===== src/rtl/alu_pkg.sv =====
// Shared definitions for the ALU issue sequencer: instruction field layout,
// opcode values, register-file geometry and the controller state type.
package alu_pkg;

  localparam int          INSTR_W = 8;
  localparam int          REG_W   = 8;
  localparam int unsigned NREGS   = 4;
  localparam int          ADDR_W  = $clog2(NREGS);

  localparam int OPC_BIT = 7;
  localparam int RD_MSB  = 6;
  localparam int RD_LSB  = 5;
  localparam int RS_MSB  = 4;
  localparam int RS_LSB  = 3;
  localparam int IMM_MSB = 2;
  localparam int IMM_LSB = 0;
  localparam int IMM_W   = IMM_MSB - IMM_LSB + 1;

  localparam logic OP_ADD = 1'b1;
  localparam logic OP_SHL = 1'b0;

  typedef enum logic [1:0] {
    IDLE = 2'd0,
    WAIT = 2'd1,
    WB   = 2'd2
  } seq_state_t;

  typedef struct packed {
    logic              opcode;
    logic [ADDR_W-1:0] rd;
    logic [ADDR_W-1:0] rs;
    logic [IMM_W-1:0]  imm;
  } instr_t;

  // Split a raw instruction word into its fields.
  function automatic instr_t decode(input logic [INSTR_W-1:0] i);
    instr_t d;
    d.opcode = (i[OPC_BIT] == OP_ADD) ? OP_ADD : OP_SHL;
    d.rd     = i[RD_MSB:RD_LSB];
    d.rs     = i[RS_MSB:RS_LSB];
    d.imm    = i[IMM_MSB:IMM_LSB];
    return d;
  endfunction

endpackage


===== src/rtl/alu_sequencer_if.sv =====
// Instruction handshake and register-file load port between the instruction
// source (master) and the sequencer (slave).
interface alu_sequencer_if;
  import alu_pkg::*;

  logic               instr_valid;
  logic [INSTR_W-1:0] instr;
  logic               instr_ready;
  logic               ld_valid;
  logic [ADDR_W-1:0]  ld_addr;
  logic [REG_W-1:0]   ld_data;

  modport master (
    output instr_valid,
    output instr,
    output ld_valid,
    output ld_addr,
    output ld_data,
    input  instr_ready
  );

  modport slave (
    input  instr_valid,
    input  instr,
    input  ld_valid,
    input  ld_addr,
    input  ld_data,
    output instr_ready
  );

endinterface


===== src/rtl/alu_regfile.sv =====
// 4x8 register file: one synchronous write port, two operand read ports and a
// debug read port, all reads combinational; asynchronous clear to zero.
module alu_regfile
  import alu_pkg::*;
(
  input  logic              clk,
  input  logic              rst_n,
  input  logic              we,
  input  logic [ADDR_W-1:0] waddr,
  input  logic [REG_W-1:0]  wdata,
  input  logic [ADDR_W-1:0] raddr_a,
  output logic [REG_W-1:0]  rdata_a,
  input  logic [ADDR_W-1:0] raddr_b,
  output logic [REG_W-1:0]  rdata_b,
  input  logic [ADDR_W-1:0] raddr_d,
  output logic [REG_W-1:0]  rdata_d
);

  logic [REG_W-1:0] regs [NREGS];

  // Storage: clear on reset, otherwise single write port.
  always_ff @(posedge clk or negedge rst_n) begin
    if (!rst_n) begin
      for (int unsigned i = 0; i < NREGS; i++) begin
        regs[i] <= '0;
      end
    end else if (we) begin
      regs[waddr] <= wdata;
    end
  end

  assign rdata_a = regs[raddr_a];
  assign rdata_b = regs[raddr_b];
  assign rdata_d = regs[raddr_d];

endmodule


===== src/rtl/alu_sequencer.sv =====
// Issue-side controller for the 8-bit ALU: accepts instructions, drives the
// ALU with register operands, waits out the ALU latency and writes the
// result back into the private register file.
module alu_sequencer
  import alu_pkg::*;
#(
  parameter int ALU_LATENCY = 1
) (
  input  logic              sysclk,
  input  logic              rst_n,
  alu_sequencer_if.slave    instr_bus,
  output logic [REG_W-1:0]  alu_a,
  output logic [REG_W-1:0]  alu_b,
  output logic [IMM_W-1:0]  alu_imm,
  output logic              alu_opcode,
  input  logic [REG_W-1:0]  alu_result,
  output logic              wb_valid,
  output logic [ADDR_W-1:0] wb_addr,
  output logic [REG_W-1:0]  wb_data,
  input  logic [ADDR_W-1:0] rd_addr,
  output logic [REG_W-1:0]  rd_data,
  output logic              busy
);

  localparam int               CNT_W    = 3;
  localparam logic [CNT_W-1:0] CNT_INIT = CNT_W'(ALU_LATENCY - 1);

  seq_state_t        state;
  seq_state_t        state_nxt;
  logic [CNT_W-1:0]  cnt;
  logic [ADDR_W-1:0] rd_q;
  instr_t            dec;
  logic              accept;
  logic              load_en;
  logic              in_wb;

  logic              rf_we;
  logic [ADDR_W-1:0] rf_waddr;
  logic [REG_W-1:0]  rf_wdata;
  logic [REG_W-1:0]  rf_a;
  logic [REG_W-1:0]  rf_b;

  assign dec     = decode(instr_bus.instr);
  // A load in IDLE blocks the instruction for that cycle; it stays pending.
  assign instr_bus.instr_ready = (state == IDLE) && !instr_bus.ld_valid && rst_n;
  assign accept  = instr_bus.instr_valid && instr_bus.instr_ready;
  assign load_en = (state == IDLE) && instr_bus.ld_valid;
  assign in_wb   = (state == WB);
  assign busy    = (state != IDLE);

  // Register-file write source: writeback in WB, external load in IDLE only.
  always_comb begin
    rf_we    = load_en || in_wb;
    rf_waddr = instr_bus.ld_addr;
    rf_wdata = instr_bus.ld_data;
    if (in_wb) begin
      rf_waddr = rd_q;
      rf_wdata = alu_result;
    end
  end

  alu_regfile u_regfile (
    .clk     (sysclk),
    .rst_n   (rst_n),
    .we      (rf_we),
    .waddr   (rf_waddr),
    .wdata   (rf_wdata),
    .raddr_a (dec.rd),
    .rdata_a (rf_a),
    .raddr_b (dec.rs),
    .rdata_b (rf_b),
    .raddr_d (rd_addr),
    .rdata_d (rd_data)
  );

  // State register.
  always_ff @(posedge sysclk or negedge rst_n) begin
    if (!rst_n) begin
      state <= IDLE;
    end else begin
      state <= state_nxt;
    end
  end

  // Next-state logic: IDLE -> WAIT on accept, WAIT until counter hits 0, WB -> IDLE.
  always_comb begin
    state_nxt = state;
    unique case (state)
      IDLE:    if (accept) state_nxt = WAIT;
      WAIT:    if (cnt == '0) state_nxt = WB;
      WB:      state_nxt = IDLE;
      default: state_nxt = IDLE;
    endcase
  end

  // Latency counter: loaded on accept, counts down while waiting.
  always_ff @(posedge sysclk or negedge rst_n) begin
    if (!rst_n) begin
      cnt <= '0;
    end else if (accept) begin
      cnt <= CNT_INIT;
    end else if (state == WAIT && cnt != '0) begin
      cnt <= cnt - 1'b1;
    end
  end

  // ALU operand registers: captured on accept and held until the next one.
  always_ff @(posedge sysclk or negedge rst_n) begin
    if (!rst_n) begin
      rd_q       <= '0;
      alu_a      <= '0;
      alu_b      <= '0;
      alu_imm    <= '0;
      alu_opcode <= 1'b0;
    end else if (accept) begin
      rd_q       <= dec.rd;
      alu_a      <= rf_a;
      alu_b      <= rf_b;
      alu_imm    <= dec.imm;
      alu_opcode <= dec.opcode;
    end
  end

  // Writeback report: one-cycle valid pulse, address/data held until next writeback.
  always_ff @(posedge sysclk or negedge rst_n) begin
    if (!rst_n) begin
      wb_valid <= 1'b0;
      wb_addr  <= '0;
      wb_data  <= '0;
    end else begin
      wb_valid <= in_wb;
      if (in_wb) begin
        wb_addr <= rd_q;
        wb_data <= alu_result;
      end
    end
  end

endmodule


===== src/flat_wrapper.sv =====
// flat-port wrapper written by rule: the top's interface ports become plain ports
module alu_sequencer_flat import alu_pkg::*;
#(
  parameter int ALU_LATENCY = 1
)
  (sysclk, rst_n, alu_a, alu_b, alu_imm, alu_opcode, alu_result, wb_valid, wb_addr, wb_data, rd_addr, rd_data, busy, instr_bus_instr_valid, instr_bus_instr, instr_bus_ld_valid, instr_bus_ld_addr, instr_bus_ld_data, instr_bus_instr_ready);
  alu_sequencer_if instr_bus_i ();
  input  logic sysclk;
  input  logic rst_n;
  output logic [REG_W-1:0] alu_a;
  output logic [REG_W-1:0] alu_b;
  output logic [IMM_W-1:0] alu_imm;
  output logic alu_opcode;
  input  logic [REG_W-1:0] alu_result;
  output logic wb_valid;
  output logic [ADDR_W-1:0] wb_addr;
  output logic [REG_W-1:0] wb_data;
  input  logic [ADDR_W-1:0] rd_addr;
  output logic [REG_W-1:0] rd_data;
  output logic busy;
  input wire logic [$bits(instr_bus_i.instr_valid)-1:0] instr_bus_instr_valid;
  input wire logic [$bits(instr_bus_i.instr)-1:0] instr_bus_instr;
  input wire logic [$bits(instr_bus_i.ld_valid)-1:0] instr_bus_ld_valid;
  input wire logic [$bits(instr_bus_i.ld_addr)-1:0] instr_bus_ld_addr;
  input wire logic [$bits(instr_bus_i.ld_data)-1:0] instr_bus_ld_data;
  output wire logic [$bits(instr_bus_i.instr_ready)-1:0] instr_bus_instr_ready;
  assign instr_bus_i.instr_valid = instr_bus_instr_valid;
  assign instr_bus_i.instr = instr_bus_instr;
  assign instr_bus_i.ld_valid = instr_bus_ld_valid;
  assign instr_bus_i.ld_addr = instr_bus_ld_addr;
  assign instr_bus_i.ld_data = instr_bus_ld_data;
  assign instr_bus_instr_ready = instr_bus_i.instr_ready;
  alu_sequencer #(.ALU_LATENCY(ALU_LATENCY)) u_core (.sysclk(sysclk), .rst_n(rst_n), .instr_bus(instr_bus_i), .alu_a(alu_a), .alu_b(alu_b), .alu_imm(alu_imm), .alu_opcode(alu_opcode), .alu_result(alu_result), .wb_valid(wb_valid), .wb_addr(wb_addr), .wb_data(wb_data), .rd_addr(rd_addr), .rd_data(rd_data), .busy(busy));
endmodule

===== config.mk =====
export PLATFORM = ihp-sg13g2
export DESIGN_NAME = alu_sequencer_flat
export DESIGN_NICKNAME = d
export VERILOG_FILES = /design/src/rtl/alu_pkg.sv /design/src/rtl/alu_sequencer_if.sv /design/src/rtl/alu_regfile.sv /design/src/rtl/alu_sequencer.sv /design/src/flat_wrapper.sv
export SDC_FILE = /design/constraint.sdc
export NUM_CORES = 1
export LEC_CHECK = 0
export ABC_AREA = 1
export BUFFER_PORTS_ARGS = -buffer_cell sg13g2_buf_2
export CORE_MARGIN = 20
export CORE_UTILIZATION = 56
export DETAILED_ROUTE_END_ITERATION = 10
export PLACE_DENSITY = 0.88
export SLEW_MARGIN = 25
export SYNTH_ARGS = -nofsm -noshare
export SYNTH_HDL_FRONTEND = slang
export SYNTH_SLANG_ARGS = --single-unit

===== constraint.sdc =====
create_clock -name sysclk -period 1 [get_ports sysclk]
set_input_delay 0.05 -clock sysclk [delete_from_list [all_inputs] [get_ports sysclk]]
set_output_delay 0.05 -clock sysclk [all_outputs]
set_load 0.03 [all_outputs]

==> flow_summary.yaml, run 1 <==
timing:
  clock-skew-final_ns: 0.00546
  timing_worst_slew_pin_value_ns: 0.280
  setup_viol_count_final: 35
  report.final.hold_viol_count: 0
  fmax_mhz: 864
  final_min_period_over_clock_period_pct: 116
  finalWorstPathRequiredPeriod_ns: 1.16
  slew_violations: 0
  rsz_0062_raised_after_global_routing: "true"
  worst_slack_ns: -0.158
  timing.max_slew.rel_slack_pct: 88.8
  hold_ws_ns: 0.0529
  drv_fanout: 1
synth:
  synth_nets: 510
  syn-cell-area_um2: 6760
  netlist-cell-type-count: 22
  postSynthRegisterBits: 70
  sequential_area_share_after_synthesis_pct: 50.8
  post_synth.cell_area_avg_um2: 14.1
  synth_warnings: 1
  postSynthCellCount: 478
place:
  hpwl_um: 11300
  placement.io_buffers: 72
  place.gp.congestion: 0.526
  pre_cts_ws_ns: -0.0902
setup_path:
  critical_path.max_fanout: 8
  path_buf_inv: 3
  cp_arrival_ns: 1.37
  path_depth: 8
  worst-r2r-setup-slack_ns: -0.16
  cells_traversed_along_the_worst_timing_path: "buf_2 > nand3_1 > buf_4 > a21oi_2 > buf_8 > nand2_2 > nand2_2 > nand2_2"
  critical-path-max-stage-delay_ns: 0.20
  most_used_cell_cp: "sg13g2_nand2_2"
  path_delay_family: "simple AND/OR/NAND/NOR gates"
  worst_r2r_startpoint: "u_core.state[1]"
  critPathCaptureType: "flop"
  reg2reg_depth: 8
  endpoint: "u_core.u_regfile.regs[9]"
  worstSetupStartpoint: "u_core.state[1]"
  worst-endpoint-required_ns: 1.22
  worstSetupStartpointType: "flop"
  critical_path.slowest_cell: "sg13g2_dfrbpq_2"
  r2r-end: "u_core.u_regfile.regs[9]"
  timing_worst_setup_path_type: "reg -> reg"
clocking:
  cts.root.buffer_cell: "sg13g2_buf_4"
  path_clk_slew_ns: 0.04
  cts_tree: "done"
  sink_count_of_the_clock_tree: 70
  numCtsBuffers: 17
  cts.htree.levels: 4
  cts_buffer_depth: 2
  clkLatencyLatePin_ns: 0.34
min_path:
  hold_path.class: "in -> reg"
final_layout:
  antenna-diode-count: 0
  filler_cell_count: 437
  area_delta_synth_final_pct: 36.0
  post_route_cells_drive_above_1_share_pct: 32.8
  top_library_cells_by_usage_in_the_layout_fill_and_taps_aside: "sg13g2_nand2_1 (115), sg13g2_buf_2 (78), sg13g2_o21ai_1 (58)"
  design.final.nets: 679
  most_common_cell_after_layout_fill_and_taps_aside: "sg13g2_nand2_1"
detailed_routing:
  routed_wl_um: 17600
  detailed_route_via_count: 4050
  post-route-drc-count: 0
  post_drt_wl_per_cell_um: 26.9
  detail_route.iter0.violations: 333
  drt_first_pass_iters: 4
  drt-vias-per-instance: 6.18
  postRouteAntennaNets: 0
global_route:
  grt_busiest_layer: "Metal2"
  grt_antenna_before_repair: 0
  grt_util_all_layers_pct: 9.69
  metal2_use_gr_pct: 24.7
  grt_start_max_net_pins: 17
  metal4_usage_pct: 0.335
  leftover_overflow_at_the_end_of_global_routing: 0
  grt_pass1_wl_um: 24000
  global_route.usage.metal3_pct: 15.0
  vias_in_the_first_global_route: 3624
floorplanning:
  design.core.area_um2: 11600
  tap_cells: 0
  start_util_pct: 58.3
  die_area_um2: 22500
  io_pins: 73
  die_width_um: 150
  fp.dieH_um: 150
  row_count: 28
power_and_ir_drop:
  power.density_nw_per_um2: 1280
  p_leak_uw: 0.237
  ir_worst_vdd_uv: 14200
  power_uw: 11800
outcome:
  result_of_the_run: "finished, violations left"
  failing_checks: "fanout limit, setup timing"
flow_run:
  timing.max_cap.violations: 0
==> logic make-up after synthesis <==
group	Yosys count	synth area share, %
and+or+nand+nor	217	24.9
AOI/OAI and AO/OA	116	15.9
buffers and inverters	75	8.43
DFF	70	50.8
==> layout make-up <==
type                    instances  area, µm²  share of cell area (%)
clock inverters                10       54.4                   0.592
inverters                      51        314                    3.41
flip-flops and latches         70       3470                    37.7
multi-input cells             333       2950                    32.1
repair buffers                174       2010                    21.9
clock buffers                  17        392                    4.26
==> how the worst min path moves through the flow <==
stage	startpoint	endpoint	slack (ns)	cells after the start
after detailed placement	instr_bus_instr[1]	u_core.alu_imm[1]	0.23	3
after floorplan	rst_n	u_core.alu_a[0]	0.15	0
after CTS	instr_bus_instr[5]	u_core.alu_a[5]	0.03	5
after global routing	instr_bus_instr[5]	u_core.alu_a[5]	0.03	5
final	instr_bus_instr[5]	u_core.alu_a[5]	0.05	5
after global placement	instr_bus_instr[1]	u_core.alu_imm[1]	0.23	3
==> Yosys cell counts <==
master | number | area [µm²]
sg13g2_inv_2 | 4 | 29.0
sg13g2_buf_1 | 12 | 87.1
sg13g2_buf_2 | 7 | 63.5
sg13g2_a21oi_1 | 49 | 445
sg13g2_nand4_1 | 1 | 10.9
sg13g2_nor2_2 | 2 | 21.8
sg13g2_inv_8 | 2 | 36.3
sg13g2_a22oi_1 | 8 | 86.8
sg13g2_nor2b_1 | 1 | 9.07
sg13g2_buf_4 | 1 | 14.5
sg13g2_dfrbpq_1 | 70 | 3430
sg13g2_inv_1 | 45 | 245
sg13g2_nand2_1 | 165 | 1200
sg13g2_o21ai_1 | 58 | 526
sg13g2_nand2b_1 | 1 | 9.07
sg13g2_nor3_1 | 2 | 18.1
sg13g2_nor4_1 | 1 | 10.9
sg13g2_nor2_1 | 2 | 14.5
sg13g2_nand3_1 | 35 | 318
sg13g2_a21oi_2 | 1 | 14.5
sg13g2_buf_8 | 4 | 94.3
sg13g2_nand2_2 | 7 | 76.2
==> sequential cells by signal (all words and copies together) (netlist names) <==
signal	cells
u_core.u_regfile.regs	32
u_core.cnt	3
u_core.wb_valid	1
u_core.wb_addr	2
u_core.rd_q	2
u_core.alu_a	8
u_core.wb_data	8
u_core.alu_b	8
u_core.alu_opcode	1
u_core.state	2
u_core.alu_imm	3
==> layer usage <==
layer   wire length (µm)  share of wire [%]
Metal4              1280                7.3
Metal3              7030                 40
Metal2              9210                 52
Metal5               101               0.57
==> worst min-delay path: stages <==
cell	delay (ns)
sg13g2_buf_2	0.08
sg13g2_o21ai_1	0.07
sg13g2_nand2_1	0.05
sg13g2_nand2_1	0.05
sg13g2_nand2_1	0.04
==> power by group <==
group          internal, µW  total, µW  switching, µW
clock                  1240       2070            837
sequential             5570       6300            730
combinational          1370       3410           2040
==> stage by stage <==
step           area [µm²]  std cells  util [%]  TNS [ns]
2_1_floorplan        6760        478         -         0
3_3_place_gp         7690        588      66.4   -0.0821
3_5_place_dp         7690        588      66.4     -1.75
4_1_cts              8590        638      74.2    -0.593
5_1_grt              9190        655      79.4     -5.39
6_report             9190        655      79.4     -3.34
==> what timing repair did <==
action | in CTS | in global routing
setup endpoints to repair | 33 | 64
pin swaps | 17 | 42
endpoints found under the hold margin | 12 | 0
resized for setup | 28 | 86
hold buffers | 12 | 0
setup buffers | 11 | 20
Power figures use the tool's default switching activity.
==> run 2: changes to the inputs <==
--- a/config.mk
+++ b/config.mk
@@ -7,10 +7,14 @@
 export LEC_CHECK = 0
 export ABC_AREA = 1
 export BUFFER_PORTS_ARGS = -buffer_cell sg13g2_buf_2
+export CELL_PAD_IN_SITES_DETAIL_PLACEMENT = 1
+export CELL_PAD_IN_SITES_GLOBAL_PLACEMENT = 2
 export CORE_MARGIN = 20
-export CORE_UTILIZATION = 56
+export CORE_UTILIZATION = 35
 export DETAILED_ROUTE_END_ITERATION = 10
-export PLACE_DENSITY = 0.88
+export PLACE_DENSITY = 0.87
+export SKIP_CTS_REPAIR_TIMING = 1
+export SKIP_LAST_GASP = 1
 export SLEW_MARGIN = 25
 export SYNTH_ARGS = -nofsm -noshare
 export SYNTH_HDL_FRONTEND = slang
==> run 2 against run 1 <==
Compared with the run above:
- the flow still finishes with violations (fanout limit, setup timing)
- wire length rose by 1.0%
- clock power grew 66%
- power grew 9.6%
- via count down 7.4%
- count of clock-buffer cells in the layout did not move
- sequential cell count unchanged
- critical path type unchanged
- highest routed layer is now Metal4
==> flow_summary.yaml, run 2 (synthesis gave the netlist of run 1 again) <==
power_and_ir_drop:
  p_leak_uw: 0.601
  power_uw: 12900
  power.density_nw_per_um2: 1370
  ir_worst_vdd_uv: 44200
clocking:
  cts.htree.levels: 4
  cts_buffer_depth: 2
  cts_tree: "done"
  sink_count_of_the_clock_tree: 70
  path_clk_slew_ns: 0.03
  cts.root.buffer_cell: "sg13g2_buf_8"
  clkLatencyLatePin_ns: 0.29
  numCtsBuffers: 17
floorplanning:
  fp.dieH_um: 179
  start_util_pct: 35.8
  io_pins: 73
  die_area_um2: 32000
  row_count: 36
  design.core.area_um2: 18900
  tap_cells: 0
  die_width_um: 179
global_route:
  vias_in_the_first_global_route: 3852
  grt_antenna_before_repair: 0
  leftover_overflow_at_the_end_of_global_routing: 0
  grt_pass1_wl_um: 25300
  grt_util_all_layers_pct: 7.00
  grt_start_max_net_pins: 17
timing:
  slew_violations: 0
  worst_slack_ns: -0.134
  setup_viol_count_final: 32
  drv_fanout: 1
  report.final.hold_viol_count: 0
  final_min_period_over_clock_period_pct: 113
  fmax_mhz: 882
  hold_ws_ns: 0.0177
  timing.max_slew.rel_slack_pct: 88.6
  timing_worst_slew_pin_value_ns: 0.286
  clock-skew-final_ns: 0.00774
  rsz_0062_raised_after_global_routing: "true"
  finalWorstPathRequiredPeriod_ns: 1.13
detailed_routing:
  routed_wl_um: 17800
  drt_first_pass_iters: 4
  drt-vias-per-instance: 5.76
  post-route-drc-count: 0
  detailed_route_via_count: 3750
  detail_route.iter0.violations: 195
  postRouteAntennaNets: 0
  post_drt_wl_per_cell_um: 27.3
place:
  hpwl_um: 12900
  placement.io_buffers: 72
  place.gp.congestion: 0.526
final_layout:
  layout.core_utilization_pct: 50.0
  area_delta_synth_final_pct: 39.8
  largest_register: "u_core.u_regfile.regs"
  largest_register_ffs: 32
  most_common_cell_after_layout_fill_and_taps_aside: "sg13g2_nand2_1"
  top_library_cells_by_usage_in_the_layout_fill_and_taps_aside: "sg13g2_nand2_1 (122), sg13g2_buf_2 (86), sg13g2_dfrbpq_1 (64)"
  post_route_cells_drive_above_1_share_pct: 30.6
  antenna-diode-count: 0
  design.final.nets: 675
setup_path:
  timing_worst_setup_path_type: "reg -> reg"
  critical_path.max_fanout: 5
  cp_arrival_ns: 1.30
  critPathCaptureType: "flop"
  worst-endpoint-required_ns: 1.17
  worstSetupStartpointType: "flop"
flow_run:
  timing.max_cap.violations: 0
min_path:
  hold_path.class: "in -> reg"
outcome:
  failing_checks: "fanout limit, setup timing"
  result_of_the_run: "finished, violations left"
-- run 2: cell types whose count changed in the layout (fill, tap and decap cells not counted), sizes merged --
cell	before	now
dlygate4sd3	12	10
buf	179	177
-- run 2: final cells by class --
cell class / count / area [µm²]
clock buffers: 17 / 749
clock inverters: 10 / 54.4
fillers: 1302 / 9430
inverters: 51 / 321
multi-input cells: 333 / 2920
flip-flops and latches: 70 / 3440
repair buffers: 170 / 1960
-- run 2: critical path: stages, from the launching register on --
cell	delay (ns)
sg13g2_dfrbpq_2	0.20
sg13g2_buf_8	0.08
sg13g2_inv_8	0.03
sg13g2_nand3_1	0.17
sg13g2_a21oi_2	0.15
sg13g2_buf_2	0.12
sg13g2_buf_1	0.08
sg13g2_nand3_1	0.12
sg13g2_nand2_2	0.06
-- run 2: through the flow --
stage               cell area (µm²)  cells  setup slack (ns)  TNS (ns)
detailed placement             7780    594            -0.139     -3.04
CTS                            8580    621            -0.164     -3.61
global placement               7780    594           -0.0566    -0.693
floorplan                      6760    478            0.0769         0
finish                         9450    651            -0.134     -2.59
global route                   9450    651            -0.196     -4.66
-- run 2: report_power, final --
group          total [µW]  switching [µW]  internal [µW]
sequential           6230             709           5520
combinational        3240            1940           1300
clock                3440            1020           2420
-- run 2: layer usage --
layer / wire [µm] / global-route usage, % / vias to the layer above
Metal1: - / - / 1953
Metal2: 9700 / 17.2 / 1732
Metal3: 7580 / 11.4 / 65
Metal4: 520 / 0 / 0
Metal5: 0 / 0 / -
-- run 2: worst paths after layout --
kind                                   start                         to  slack, ns  depth (start not counted)
setup reg to reg             u_core.state[0]  u_core.u_regfile.regs[10]      -0.13                          8
setup / recovery             u_core.state[0]  u_core.u_regfile.regs[10]      -0.13                          8
max in group asynchronous              rst_n   u_core.u_regfile.regs[3]       0.49                          4
min in group asynchronous              rst_n              u_core.cnt[2]       0.09                          2
hold reg to reg            u_core.alu_imm[1]          u_core.alu_imm[1]       0.29                          2
hold / removal                 alu_result[0]          u_core.wb_data[0]       0.02                          4
==> run 3: changes to the inputs <==
--- a/config.mk
+++ b/config.mk
@@ -11,6 +11,7 @@
 export CELL_PAD_IN_SITES_GLOBAL_PLACEMENT = 2
 export CORE_MARGIN = 20
 export CORE_UTILIZATION = 35
+export CTS_BUF_LIST = sg13g2_buf_16
 export DETAILED_ROUTE_END_ITERATION = 10
 export PLACE_DENSITY = 0.87
 export SKIP_CTS_REPAIR_TIMING = 1
==> run 3 against run 2 <==
Compared with the run above:
- worst hold slack better by 0.0019 ns
- die area unchanged
- first-iteration DRC count up 8.2%
- clock power up 1%
- wire length down 5.1%
- highest routed layer unchanged
- critical endpoint is now u_core.u_regfile.regs[7]
- design area down 3.1%
- the flow still finishes with violations (fanout limit, setup timing)
- critical path type unchanged
- maximum frequency up 1.4%
==> flow_summary.yaml, run 3 (synthesis gave the netlist of run 1 again) <==
outcome:
  result_of_the_run: "finished, violations left"
  failing_checks: "fanout limit, setup timing"
clocking:
  numCtsBuffers: 17
  path_clk_slew_ns: 0.02
  cts_buffer_depth: 2
  sink_count_of_the_clock_tree: 70
  clkLatencyLatePin_ns: 0.21
  cts_tree: "done"
  cts.htree.levels: 4
  cts.root.buffer_cell: "sg13g2_buf_16"
global_route:
  grt_util_all_layers_pct: 7.03
  leftover_overflow_at_the_end_of_global_routing: 0
  grt_antenna_before_repair: 0
  grt_pass1_wl_um: 25400
  vias_in_the_first_global_route: 3848
  grt_start_max_net_pins: 17
power_and_ir_drop:
  clockPowerShare_pct: 27.1
  power_uw: 12800
  p_int_uw: 9230
  share_comb_of_total_power_pct: 24.4
  ir_worst_vdd_uv: 27300
  p_sw_uw: 3580
  power.share.switching_pct: 27.9
  power.density_nw_per_um2: 1400
  pwr-share-seq_pct: 48.4
  p_leak_uw: 0.614
timing:
  rsz_0062_raised_after_global_routing: "true"
  hold_ws_ns: 0.0196
  worst_slack_ns: -0.118
  drv_fanout: 1
  setup_viol_count_final: 31
  report.final.hold_viol_count: 0
  clock-skew-final_ns: 0.00428
  fmax_mhz: 895
  timing.max_slew.rel_slack_pct: 90.5
  finalWorstPathRequiredPeriod_ns: 1.12
  slew_violations: 0
  timing_worst_slew_pin_value_ns: 0.238
  final_min_period_over_clock_period_pct: 112
detailed_routing:
  detailed_route_via_count: 3653
  postRouteAntennaNets: 0
  post-route-drc-count: 0
  drt_first_pass_iters: 4
  post_drt_wl_per_cell_um: 26.4
  drt-vias-per-instance: 5.72
  routed_wl_um: 16900
  detail_route.iter0.violations: 211
place:
  placement.io_buffers: 72
  pre_cts_ws_ns: -0.139
  hpwl_um: 12900
  place.gp.congestion: 0.526
final_layout:
  largest_register: "u_core.u_regfile.regs"
  largest_register_ffs: 32
  antenna-diode-count: 0
  area_delta_synth_final_pct: 35.5
  filler_cell_count: 1314
  post_route_cells_drive_above_1_share_pct: 28.8
  design.final.nets: 663
  top_library_cells_by_usage_in_the_layout_fill_and_taps_aside: "sg13g2_nand2_1 (131), sg13g2_buf_2 (88), sg13g2_dfrbpq_1 (68)"
  most_common_cell_after_layout_fill_and_taps_aside: "sg13g2_nand2_1"
  layout.core_utilization_pct: 48.5
flow_run:
  timing.max_cap.violations: 0
floorplanning:
  tap_cells: 0
  row_count: 36
  design.core.area_um2: 18900
  fp.dieH_um: 179
  die_width_um: 179
  die_area_um2: 32000
  start_util_pct: 35.8
  io_pins: 73
min_path:
  hold-path-cell-count: 3
  hold_path.class: "in -> reg"
setup_path:
  worstSetupStartpointType: "flop"
  critPathCaptureType: "flop"
  timing_worst_setup_path_type: "reg -> reg"
  critical_path.max_fanout: 8
  cp_arrival_ns: 1.20
  worst-endpoint-required_ns: 1.09
  reg2reg_depth: 9
-- run 3: cell count changes in the layout (fill, tap and decap cells not counted), sizes merged --
cell,change
buf,-4
dlygate4sd3,-8
-- run 3: metal layers --
layer	track usage (%)	wire length, µm	share of wire, %	vias to the layer above
Metal5	0	0	0	-
Metal4	0	228	1.4	0
Metal3	11.4	7390	44	46
Metal2	17.4	9270	55	1683
Metal1	-	-	-	1924
-- run 3: final timing paths --
kind | start | end | slack (ns)
worst max-delay path | u_core.state[0] | u_core.u_regfile.regs[7] | -0.12
worst min-delay path | instr_bus_instr[0] | u_core.alu_imm[0] | 0.02
worst max register to register | u_core.state[0] | u_core.u_regfile.regs[7] | -0.12
worst min register to register | u_core.alu_opcode | u_core.alu_opcode | 0.29
max in group asynchronous | rst_n | u_core.u_regfile.regs[3] | 0.42
min in group asynchronous | rst_n | u_core.cnt[0] | 0.17
-- run 3: final cells by class --
type	count	area (µm²)	area share [%]
Sequential cell	70	3430	37.5
Multi-Input combinational cell	333	2890	31.5
Timing Repair Buffer	158	1690	18.5
Clock buffer	17	771	8.42
Inverter	51	314	3.43
Clock inverter	10	54.4	0.595
-- run 3: power groups by stage --
stage	clock (µW)	combinational [µW]	sequential [µW]
after global placement	0	2760	6140
final	3480	3130	6200
after CTS	3520	2870	6180
after floorplan	0	1310	6460
after detailed placement	0	2840	6180
after global routing	3640	3450	6330
-- run 3: metrics by stage --
step	TNS, ns	instance area, µm²	cells
2_1_floorplan	0	6760	478
3_3_place_gp	-0.693	7780	594
3_5_place_dp	-3.04	7780	594
4_1_cts	-3.70	8610	621
5_1_grt	-4.74	9160	639
6_report	-2.25	9160	639
-- run 3: worst max-delay path, cell delays in order, from the launching register on --
cell,delay [ns]
sg13g2_dfrbpq_2,0.19
sg13g2_buf_8,0.08
sg13g2_inv_8,0.02
sg13g2_nand3_1,0.16
sg13g2_a21oi_2,0.17
sg13g2_buf_1,0.12
sg13g2_nand2_2,0.06
sg13g2_buf_8,0.09
sg13g2_nand2_2,0.05
sg13g2_nand2_2,0.05
